===== src/rtl/axis_stream_sink.sv =====
// axis_stream_sink
// AXI-Stream slave that terminates the AES-256-CTR ciphertext stream.
// It accepts beats under a fixed or LFSR-driven backpressure pattern,
// watches the sender for stability violations, counts words and frames,
// and folds every frame into a rotate-XOR checksum.
//
// Handshake: a beat transfers on a rising edge where s_axis_tvalid and
// s_axis_tready are both high. Once the sender raises tvalid it must hold
// tvalid, tdata and tlast unchanged until that transfer happens. tready is
// a register and never depends combinationally on tvalid.
//
// Ports:
//   clk            clock, rising edge
//   rst            synchronous active-low reset
//   s_axis_tdata   stream data (DATA_WIDTH)
//   s_axis_tvalid  stream valid
//   s_axis_tlast   end of frame
//   s_axis_tready  registered ready
//   word_count     accepted beats since reset (32, wraps)
//   frame_count    completed frames since reset (16, wraps)
//   frame_checksum checksum of the last completed frame (DATA_WIDTH)
//   frame_done     one-cycle pulse when frame_checksum updates
//   err            sticky error flag
//   err_code       first error: 0 none, 1 valid dropped,
//                  2 data/last changed while stalled, 3 overlength
//   state_dbg      FSM state: 0 IDLE, 1 ACTIVE, 2 HALT
module axis_stream_sink #(
   parameter int          DATA_WIDTH  = 128,
   parameter int          READY_MODE  = 0,
   parameter logic [15:0] LFSR_SEED   = 16'hACE1,
   parameter int          MAX_BEATS   = 4096,
   parameter int          HALT_ON_ERR = 1
) (
   input  logic                  clk,
   input  logic                  rst,
   input  logic [DATA_WIDTH-1:0] s_axis_tdata,
   input  logic                  s_axis_tvalid,
   input  logic                  s_axis_tlast,
   output logic                  s_axis_tready,
   output logic [31:0]           word_count,
   output logic [15:0]           frame_count,
   output logic [DATA_WIDTH-1:0] frame_checksum,
   output logic                  frame_done,
   output logic                  err,
   output logic [1:0]            err_code,
   output logic [1:0]            state_dbg
);

   // An all-zero Galois LFSR would lock up, so a zero seed becomes 1.
   localparam logic [15:0] SEED = (LFSR_SEED == 16'h0000) ? 16'h0001 : LFSR_SEED;

   typedef enum logic [1:0] {
      IDLE   = 2'd0,
      ACTIVE = 2'd1,
      HALT   = 2'd2
   } state_t;

   state_t                state;
   logic [15:0]           lfsr;
   logic [DATA_WIDTH-1:0] acc;
   logic [31:0]           beat_cnt;

   // Bus history from the previous edge for the stability monitor.
   logic                  prev_valid;
   logic                  prev_ready;
   logic                  prev_last;
   logic [DATA_WIDTH-1:0] prev_data;

   logic                  accept;
   logic                  stalled;
   logic                  viol_drop;
   logic                  viol_change;
   logic                  viol_over;
   logic                  err_now;
   logic [1:0]            code_now;
   logic                  halt_next;
   logic                  ready_next;
   logic [15:0]           lfsr_next;
   logic [DATA_WIDTH-1:0] acc_next;

   always_comb begin
      accept      = s_axis_tvalid & s_axis_tready;
      stalled     = prev_valid & ~prev_ready;
      viol_drop   = stalled & ~s_axis_tvalid;
      viol_change = stalled & s_axis_tvalid &
                    ((s_axis_tdata != prev_data) | (s_axis_tlast != prev_last));
      // beat_cnt holds beats already accepted in this frame, so this is
      // beat number beat_cnt+1 arriving without tlast.
      viol_over   = accept & ~s_axis_tlast & (beat_cnt >= 32'(MAX_BEATS));
      err_now     = viol_drop | viol_change | viol_over;

      code_now = 2'd0;
      if (viol_drop)        code_now = 2'd1;
      else if (viol_change) code_now = 2'd2;
      else if (viol_over)   code_now = 2'd3;

      halt_next = (state == HALT) | (err_now & (HALT_ON_ERR != 0));

      if (halt_next)            ready_next = 1'b0;
      else if (READY_MODE != 0) ready_next = lfsr[0] | lfsr[1];
      else                      ready_next = 1'b1;

      lfsr_next = lfsr[0] ? ((lfsr >> 1) ^ 16'hB400) : (lfsr >> 1);
      acc_next  = {acc[DATA_WIDTH-2:0], acc[DATA_WIDTH-1]} ^ s_axis_tdata;
   end

   always_ff @(posedge clk) begin
      if (!rst) begin
         state          <= IDLE;
         lfsr           <= SEED;
         acc            <= '0;
         beat_cnt       <= '0;
         prev_valid     <= 1'b0;
         prev_ready     <= 1'b0;
         prev_last      <= 1'b0;
         prev_data      <= '0;
         s_axis_tready  <= 1'b0;
         word_count     <= '0;
         frame_count    <= '0;
         frame_checksum <= '0;
         frame_done     <= 1'b0;
         err            <= 1'b0;
         err_code       <= 2'd0;
      end else begin
         lfsr          <= lfsr_next;
         s_axis_tready <= ready_next;
         frame_done    <= 1'b0;

         prev_valid <= s_axis_tvalid;
         prev_ready <= s_axis_tready;
         prev_last  <= s_axis_tlast;
         prev_data  <= s_axis_tdata;

         // Only the first error is kept.
         if (err_now && !err) begin
            err      <= 1'b1;
            err_code <= code_now;
         end

         if (accept) begin
            word_count <= word_count + 32'd1;
            if (s_axis_tlast) begin
               frame_checksum <= acc_next;
               frame_done     <= 1'b1;
               frame_count    <= frame_count + 16'd1;
               acc            <= '0;
               beat_cnt       <= '0;
            end else begin
               acc      <= acc_next;
               beat_cnt <= beat_cnt + 32'd1;
            end
         end

         if (halt_next)   state <= HALT;
         else if (accept) state <= s_axis_tlast ? IDLE : ACTIVE;
      end
   end

   assign state_dbg = state;

endmodule


===== config.mk =====
export PLATFORM = ihp-sg13g2
export DESIGN_NAME = axis_stream_sink
export DESIGN_NICKNAME = d
export VERILOG_FILES = /design/src/rtl/axis_stream_sink.sv
export SDC_FILE = /design/constraint.sdc
export NUM_CORES = 1
export LEC_CHECK = 0
export BUFFER_PORTS_ARGS = -buffer_cell sg13g2_buf_2
export CAP_MARGIN = 10
export CORE_UTILIZATION = 35
export CTS_CLUSTER_SIZE = 4
export DETAILED_ROUTE_END_ITERATION = 12
export GPL_TIMING_DRIVEN = 0
export PLACE_DENSITY_LB_ADDON = 0.3
export SLEW_MARGIN = 10
export SYNTH_ARGS = -nofsm -noshare
export SYNTH_HDL_FRONTEND = slang
export SYNTH_SLANG_ARGS = --single-unit

===== constraint.sdc =====
create_clock -name clk -period 1.6 [get_ports clk]
set_input_delay 0.24 -clock clk [delete_from_list [all_inputs] [get_ports clk]]
set_output_delay 0.24 -clock clk [all_outputs]
set_load 0.01 [all_outputs]

; Word-level counts from Yosys, hierarchy flattened
; Index checks and enable logic that the tools add are counted.
[classes]
n_addsub = 3
magnitude_cmp = 1
n_eq_ne = 3
muxes = 10
bitwise_logic = 16
reduce_logical = 6
[op_table]
columns = op, n
row1 = $mux 128, 1
row2 = $ne 128x128->1, 1
row3 = $xor 128x128->128, 1
row4 = $add 32x1->32 const B, 2
row5 = $ge 32x13->1 const B, 1
row6 = $mux 32, 1
row7 = $add 16x1->16 const B, 1
row8 = $mux 2, 5
row9 = $and 1x1->1, 7
row10 = $not 1->1, 4
row11 = $or 1x1->1, 4
row12 = $reduce_and 2->1, 2
row13 = $mux 1, 3
row14 = $eq 2x2->1 const B, 1
row15 = $reduce_bool 2->1, 1
row16 = $reduce_or 2->1, 1
row17 = $logic_and 1x1->1, 1
row18 = $logic_not 1->1, 1
row19 = $ne 1x1->1, 1
[totals]
reg_bits = 474
input_bits = 132
out_inout_bits = 183
word_cells = 54

; Depth between registers and ports, before layout
; Gate-level depths: netlist of run 1.
[logic_depth]
word_depth = 8
mapped_depth = 12
depth_no_buf = 7

; Worst setup path before layout of run 1
; OpenSTA, ideal clock, no wires.
[synth_timing]
path_kind = flip-flop to flip-flop
startpoint = register s_axis_tready
endpoint = register word_count[31]
setup_ns = 0.118
arrival_ns = 1.558
t_required_ns = 1.482
path_slack_ns = -0.076
stages_incl_launch_ff = 12
n_path_buf = 4
synth_period_minus_slack_ns = 1.676
path_cell_list = dfrbpq_1 -> buf_8 -> and4_1 -> buf_8 -> nand4_1 -> buf_4 -> nor4_2 -> and2_2 -> and4_1 -> buf_8 -> nand4_1 -> mux2_1
[synth_between]
elab_chain_len = 1
[synth_rtl]
columns = element, line
row1 = start: declaration, 39  ; output logic s_axis_tready,
row2 = start signal: assignment, 126  ; s_axis_tready <= ready_next;
row3 = $and 1x1->1, 82  ; accept = s_axis_tvalid & s_axis_tready;
row4 = end signal: assignment, 141  ; word_count <= word_count + 32'd1;
row5 = end: declaration, 40  ; output logic [31:0] word_count,
; No other way between the ends.
; A chain may end at the register's enable or synchronous reset.

; Worst setup path in the final report of run 1
[layout_timing]
startpoint = input port s_axis_tdata[71]
endpoint = register state[0], in the netlist state_dbg[0]
[layout_between]
elab_chain_len = 7
[layout_rtl]
columns = element, line
row1 = start: declaration, 36  ; input logic [DATA_WIDTH-1:0] s_axis_tdata,
row2 = $ne 128x128->1, 86  ; ((s_axis_tdata != prev_data) | (s_axis_tlast != prev_last));
row3 = $or 1x1->1, 86
row4 = $and 1x1->1, 85  ; viol_change = stalled & s_axis_tvalid &
row5 = $or 1x1->1 (2 in series), 90  ; err_now = viol_drop | viol_change | viol_over;
row6 = $or 1x1->1, 97  ; halt_next = (state == HALT) | (err_now & (HALT_ON_ERR != 0));
row7 = $reduce_or 2->1 (no source line), n/a
row8 = end signal: assignment, 155  ; else if (accept) state <= s_axis_tlast ? IDLE : ACTIVE;
row9 = end: declaration, 58  ; state_t state;
; No other way between the ends.

==> flow_summary.json, run 1 <==
{
  "status": "finished with violations",
  "violations": "max-fanout violations, negative setup slack",
  "syn_area_mm2": 0.03987,
  "cp_common_cell": "nand4_1",
  "path_buf_inv": 3,
  "metal2Wirelength_mm": 54.61,
  "rsz0062_at_grt": "true",
  "drv_fanout": 1,
  "reg2reg_depth": 8,
  "place_congestion": 0.5205,
  "grt.total_usage_pct": 9.899,
  "start_util_pct": 35.57,
  "p_int_mw": 33.35,
  "wirelength_mm": 107.3,
  "crit-reg2reg-launch": "prev_data[24]$_SDFF_PN0_",
  "clock_sinks": 474,
  "placementRows": 88,
  "cts_tree": "built",
  "dieArea_mm2": 0.1388,
  "cp-endpoint": "state_dbg[0]$_SDFFE_PP0P_",
  "io_pins": 315,
  "slew_viol_final": 0,
  "yosysWarnings": 1,
  "antenna_found_initial": 2,
  "drc": 0,
  "ant_nets": 0,
  "avgViaCountPerCell": 5.326,
  "hold_violations": 0,
  "place_area_mm2": 0.04701,
  "drtIter0Drc": 957,
  "final_area_mm2": 0.05681,
  "core_area_mm2": 0.1121,
  "slowest_stage": "dlygate4sd3_1",
  "dr_wl_metal3_mm": 50.34,
  "min_period_ns": 1.719,
  "place_hpwl_mm": 82.95,
  "peakVddDrop_v": 0.01449,
  "wl_per_cell_um": 31.40,
  "fin_nets": 3539,
  "skew_ns": 0.01812,
  "n_antenna_cell": 0,
  "worst_pin_slew_ns": 0.3902,
  "max_cap_viol_count": 0,
  "r2r_end": "err_code[0]$_SDFFE_PN0P_",
  "cp.depth": 10,
  "die_height_um": 372.5,
  "die_w_um": 372.5,
  "path_clk_slew_ns": 0.02,
  "syn_avg_cell_area_um2": 17.82,
  "comb_power_share_pct": 4.8,
  "power_frac_clock_pct": 53.7,
  "ys_seq_area_share_pct": 58.25,
  "setup_ws_ns": -0.1191,
  "max_freq_mhz": 581.7,
  "ctsHtreeMaxLevel": 5,
  "grt_max_degree": 17,
  "path_cells": "dlygate4sd3_1, buf_2, xor2_1, nor4_1, nand4_1, nor4_2, nand4_1, buf_4, a21oi_2, and4_1",
  "critPathLaunch": "s_axis_tdata[71]",
  "max_stage_delay_ns": 0.38,
  "grt_pass1_vias": 19030,
  "synth_seq_cells": 474,
  "dr.pass1.iters": 5,
  "grt_overflow": 0,
  "clkLatencyLatePin_ns": 0.40,
  "power_per_cell_area_mw_per_mm2": 707.5,
  "wl_metal4_mm": 2.226,
  "synth_cell_types": 34,
  "cp.arrival_ns": 1.99,
  "setup-tns-final_ns": -0.6270,
  "slew-limit-headroom_pct": 84.44,
  "path_delay_family": "simple AND/OR/NAND/NOR gates",
  "tapCellCount": 0,
  "worst_setup_path_end_kind": "register",
  "dpl_worst_slack_ns": -1.253,
  "cts.path.max_buffers": 4,
  "rrSetupSlack_ns": -0.09,
  "p_leak_nw": 3885,
  "numPortBuffers": 311,
  "synth_cells": 2237,
  "setup_viol": 6,
  "crit_required_ns": 1.87,
  "cts-root-buf": "buf_16",
  "area_delta_synth_final_pct": 42.49,
  "cts_made_buffers": 168,
  "critPathLaunchType": "input port",
  "switchingPower_mw": 6.837,
  "p_sw_share_pct": 17.01,
  "fillerInstances": 6265,
  "path_class": "in2reg",
  "critPathMaxFanout": 4,
  "hold_class": "in2reg",
  "pwr-share-seq_pct": 41.5,
  "grt_first_pass_wirelength_mm": 152.3,
  "drive_above_1_share_pct": 17.23,
  "finalCritPeriodShare_pct": 107.4,
  "vias": 18203
}
cells by family (layout without fill, tap and decap cells):
| kind of cell | after synthesis | after routing | share of synthesized area, % |
|---|---|---|---|
| AND/OR/NAND/NOR | 974 | 974 | 20.36 |
| flip-flops | 474 | 474 | 58.25 |
| AO/OA/AOI/OAI | 296 | 296 | 7.169 |
| XOR/XNOR | 261 | 261 | 9.503 |
| buffers and inverters | 226 | 934 | 4.474 |
| multiplexers | 5 | 5 | 0.2276 |
| other | 1 | 474 | 0.01821 |
how the worst min path moves through the flow:
stage	from	end	slack [ns]	depth (start not counted)
after floorplan	beat_cnt[2]$_SDFFE_PN0P_	beat_cnt[2]$_SDFFE_PN0P_	0.29	2
after global placement	acc[40]$_SDFFE_PN0P_	acc[40]$_SDFFE_PN0P_	0.30	2
after detailed placement	frame_checksum[108]$_SDFFE_PN0P_	frame_checksum[108]$_SDFFE_PN0P_	0.30	2
after CTS	s_axis_tdata[45]	prev_data[45]$_SDFF_PN0_	0.001	2
after global routing	s_axis_tdata[59]	prev_data[59]$_SDFF_PN0_	0.0008	2
final	s_axis_tdata[123]	prev_data[123]$_SDFF_PN0_	0.04	2
worst register-to-register path, stage delays in order (launching register included):
cell and delay [ns]:
dfrbpq_1 0.17, xnor2_1 0.15, nand4_1 0.38, nor4_2 0.18, buf_2 0.14, buf_1 0.08, nand3_1 0.20, o21ai_1 0.15
a221oi_1 0.10
cell usage in the layout, fill, tap and decap left out, drive strengths merged:
master,netlist,final
buf,180,809
nor2,484,484
tiehi,1,474
dfrbpq,474,474
xor2,162,162
and2,143,143
o21ai,105,105
a21oi,101,101
xnor2,99,99
nand2,93,93
a22oi,88,88
dlygate4sd3,0,78
nor3,67,67
nor2b,51,51
inv,46,47
nor4,42,42
nand4,37,37
nand3,22,22
and4,13,13
nand2b,9,9
and3,9,9
mux2,5,5
a221oi,2,2
or3,2,2
or4,1,1
nand3b,1,1
power by group through the flow:
stage | combinational [mW] | clock, mW | sequential [mW]
6_report | 1.93 | 21.6 | 16.7
5_1_grt | 2.12 | 22.2 | 16.7
4_1_cts | 1.87 | 21.6 | 16.7
3_5_place_dp | 1.74 | 0 | 16.8
3_3_place_gp | 1.66 | 0 | 16.8
2_1_floorplan | 0.880 | 0 | 16.8
routing by layer:
layer	share of wire, %	track usage [%]	vias up
Metal1	-	-	9661
Metal2	51	23.13	8237
Metal3	47	16.82	301
Metal4	2.1	0.09991	4
Metal5	0.16	0.05440	-
area by class of cell:
| type | instances | area (um^2) | area share, % |
|---|---|---|---|
| Timing Repair Buffer | 544 | 5421 | 9.543 |
| Clock inverter | 1 | 7.258 | 0.01278 |
| Inverter | 46 | 252.2 | 0.4439 |
| Clock buffer | 180 | 8050 | 14.17 |
| Tie cell | 474 | 3440 | 6.056 |
| Buffer | 163 | 1403 | 2.469 |
| Sequential cell | 474 | 23240 | 40.90 |
| Multi-Input combinational cell | 1536 | 15000 | 26.40 |
through the flow:
step                      cells  utilization [%]  total power, mW  hold WS [ns]
after global placement     3021            41.15            18.43        0.3007
after detailed placement   3143            41.94            18.52        0.3043
after CTS                  3400            50.28            40.20      0.001416
final                      3418            50.68            40.19       0.03954
after global routing       3418            50.68            41.07     0.0008324
after floorplan            2710                -            17.66        0.2895
registers in the layout, summed over array words and instances, names as in the netlist:
register and count:
err_code 2, prev_valid 1, frame_count 16, prev_ready 1
s_axis_tready 1, state_dbg 2, frame_done 1, prev_last 1
acc 128, frame_checksum 128, word_count 32, prev_data 128
beat_cnt 32, err 1
cells in the mapped netlist (all sizes together):
cell,n,share of area [%]
o21ai,105,2.4
and3,9,0.29
a22oi,88,2.4
nand2,93,1.7
xnor2,99,3.6
and4,13,0.47
nor4,42,1.3
buf,180,3.8
mux2,5,0.23
xor2,162,5.9
or3,2,0.064
and2,143,3.3
nor3,67,1.6
nor2,484,8.8
nand3b,1,0.032
nand3,22,0.50
dfrbpq,474,58
nand2b,9,0.20
or4,1,0.036
tiehi,1,0.018
a221oi,2,0.073
inv,46,0.63
nand4,37,1.0
a21oi,101,2.3
nor2b,51,1.2
what timing repair did:
item / 4_1_cts / 5_1_grt
pin swaps: 25 / 31
setup buffers: 20 / 14
resized for setup: 56 / 45
cloned: 0 / 0
endpoints found under the setup margin: 263 / 96
hold buffers: 59 / 19
endpoints found under the hold margin: 59 / 19
No activity file was read; power rests on OpenSTA's default activity.
==> run 2, diff against run 1 <==
--- a/config.mk
+++ b/config.mk
@@ -7,7 +7,7 @@
 export LEC_CHECK = 0
 export BUFFER_PORTS_ARGS = -buffer_cell sg13g2_buf_2
 export CAP_MARGIN = 10
-export CORE_UTILIZATION = 35
+export CORE_UTILIZATION = 40
 export CTS_CLUSTER_SIZE = 4
 export DETAILED_ROUTE_END_ITERATION = 12
 export GPL_TIMING_DRIVEN = 0
==> flow_summary.json, run 2 (synthesized netlist as in run 1, its figures left out) <==
{
  "cts.path.max_buffers": 4,
  "placementRows": 83,
  "rrSetupSlack_ns": -0.08,
  "wl_metal4_mm": 3.195,
  "critPathMaxFanout": 3,
  "finalCritPeriodShare_pct": 106.4,
  "setup-tns-final_ns": -0.4802,
  "grt_first_pass_wirelength_mm": 149.5,
  "grt_overflow": 0,
  "die_height_um": 350.7,
  "fin_nets": 3563,
  "slew_viol_final": 0,
  "r2r_end": "err$_SDFFE_PN0P_",
  "place_hpwl_mm": 81.56,
  "vias": 18771,
  "power_frac_clock_pct": 53.6,
  "highest_layer": "Metal5",
  "clock_sinks": 474,
  "clkLatencyLatePin_ns": 0.39,
  "drtIter0Drc": 998,
  "start_util_pct": 40.29,
  "comb_power_share_pct": 4.8,
  "worst_setup_path_end_kind": "register",
  "grt.total_usage_pct": 10.80,
  "post-route-util_pct": 57.68,
  "crit_required_ns": 1.87,
  "metal2Wirelength_mm": 53.53,
  "critPathLaunchType": "input port",
  "violations": "max-fanout violations, negative setup slack",
  "setup_ws_ns": -0.1025,
  "power_per_cell_area_mw_per_mm2": 703.3,
  "setup_viol": 8,
  "status": "finished with violations",
  "core_area_mm2": 0.09894,
  "antenna_found_initial": 0,
  "max_cap_viol_count": 0,
  "wl_per_cell_um": 30.80,
  "ant_nets": 0,
  "worst_pin_slew_ns": 0.3717,
  "cts_tree": "built",
  "drv_fanout": 1,
  "p_leak_nw": 3074,
  "drive_above_1_share_pct": 17.23,
  "tapCellCount": 0,
  "min_period_ns": 1.702,
  "place_congestion": 0.5328,
  "p_int_mw": 33.35,
  "grt_max_degree": 17,
  "skew_ns": 0.01457,
  "critPathLaunch": "s_axis_tdata[63]",
  "dr_wl_metal3_mm": 49.22,
  "p_total_mw": 40.14,
  "drc": 0,
  "place_area_mm2": 0.04701,
  "path_clk_slew_ns": 0.02,
  "switchingPower_mw": 6.787,
  "slew-limit-headroom_pct": 85.18,
  "path_class": "in2reg",
  "ctsHtreeMaxLevel": 5,
  "avgViaCountPerCell": 5.455,
  "peakVddDrop_v": 0.03355,
  "fillerInstances": 5117,
  "wirelength_mm": 106.0,
  "seq_area_mm2": 0.02324,
  "n_antenna_cell": 0,
  "die_w_um": 350.7,
  "area_delta_synth_final_pct": 43.16,
  "hold_violations": 0,
  "reg.largest.list": "acc x128, frame_checksum x128, prev_data x128",
  "p_sw_share_pct": 16.91,
  "cts_made_buffers": 168,
  "cp-endpoint": "err$_SDFFE_PN0P_",
  "dr.pass1.iters": 5,
  "cts-root-buf": "buf_16",
  "cp.arrival_ns": 1.98,
  "dieArea_mm2": 0.1230,
  "numPortBuffers": 311,
  "hold_class": "in2reg",
  "final_common_cell": "nor2_1",
  "grt_pass1_vias": 19338,
  "reg2reg_depth": 9,
  "pwr-share-seq_pct": 41.6,
  "io_pins": 315,
  "multi_input_area_mm2": 0.01503,
  "final_area_mm2": 0.05707,
  "rsz0062_at_grt": "true",
  "crit-reg2reg-launch": "prev_data[3]$_SDFF_PN0_",
  "layout_common_cells": "483 x nor2_1, 474 x tiehi, 466 x dfrbpq_1, 341 x buf_2, 281 x buf_1",
  "max_freq_mhz": 587.4
}
run 2: cell type report:
| class | count | share of cell area [%] |
|---|---|---|
| plain buffers | 166 | 2.531 |
| repair buffers | 565 | 9.845 |
| tie cells | 474 | 6.027 |
| clock buffers | 179 | 14.09 |
| multi-input cells | 1536 | 26.34 |
| inverters | 46 | 0.4419 |
| flip-flops and latches | 474 | 40.71 |
| clock inverters | 1 | 0.01272 |
run 2: worst max-delay path: stages:
cell	delay, ns
dlygate4sd3_1	0.39
buf_2	0.11
xor2_1	0.16
nor4_1	0.16
nand4_1	0.17
nor4_2	0.20
nand4_1	0.13
buf_4	0.12
a21oi_2	0.11
buf_1	0.12
a21oi_1	0.07
run 2: per-layer routing:
metal   global-route usage, %  vias up
Metal5                      0        -
Metal1                      -     9671
Metal2                  25.28     8656
Metal3                  18.38      434
Metal4                0.07183       10
run 2: stage by stage:
stage / instances / hold slack (ns) / setup WS, ns
floorplan: 2710 / 0.2895 / 0.005066
global placement: 3021 / 0.2994 / -0.8703
detailed placement: 3143 / 0.3036 / -1.445
CTS: 3363 / 0.0002680 / -0.09116
global route: 3441 / 0.001485 / -0.1425
finish: 3441 / 0.04302 / -0.1025
run 2: worst min path at each step:
stage | end | cells past startpoint | slack [ns] | startpoint
after floorplan | beat_cnt[2]$_SDFFE_PN0P_ | 2 | 0.29 | beat_cnt[2]$_SDFFE_PN0P_
after global placement | err_code[0]$_SDFFE_PN0P_ | 2 | 0.30 | err_code[0]$_SDFFE_PN0P_
after detailed placement | frame_checksum[124]$_SDFFE_PN0P_ | 2 | 0.30 | frame_checksum[124]$_SDFFE_PN0P_
after CTS | prev_data[59]$_SDFF_PN0_ | 2 | 0.0003 | s_axis_tdata[59]
after global routing | prev_data[37]$_SDFF_PN0_ | 2 | 0.001 | s_axis_tdata[37]
final | prev_data[124]$_SDFF_PN0_ | 2 | 0.04 | s_axis_tdata[124]
run 2: power by group through the flow:
stage,logic (mW),clock network [mW],registers [mW]
floorplan,0.880,0,16.8
global placement,1.62,0,16.8
detailed placement,1.72,0,16.8
CTS,1.79,21.6,16.7
global route,2.12,22.2,16.7
finish,1.93,21.5,16.7
run 2: repair_timing:
item,in CTS,in global routing
endpoints found under the setup margin,195,165
hold buffers,25,55
pin swaps,26,30
resized for setup,61,46
setup buffers,36,36
hold endpoints to repair,25,55
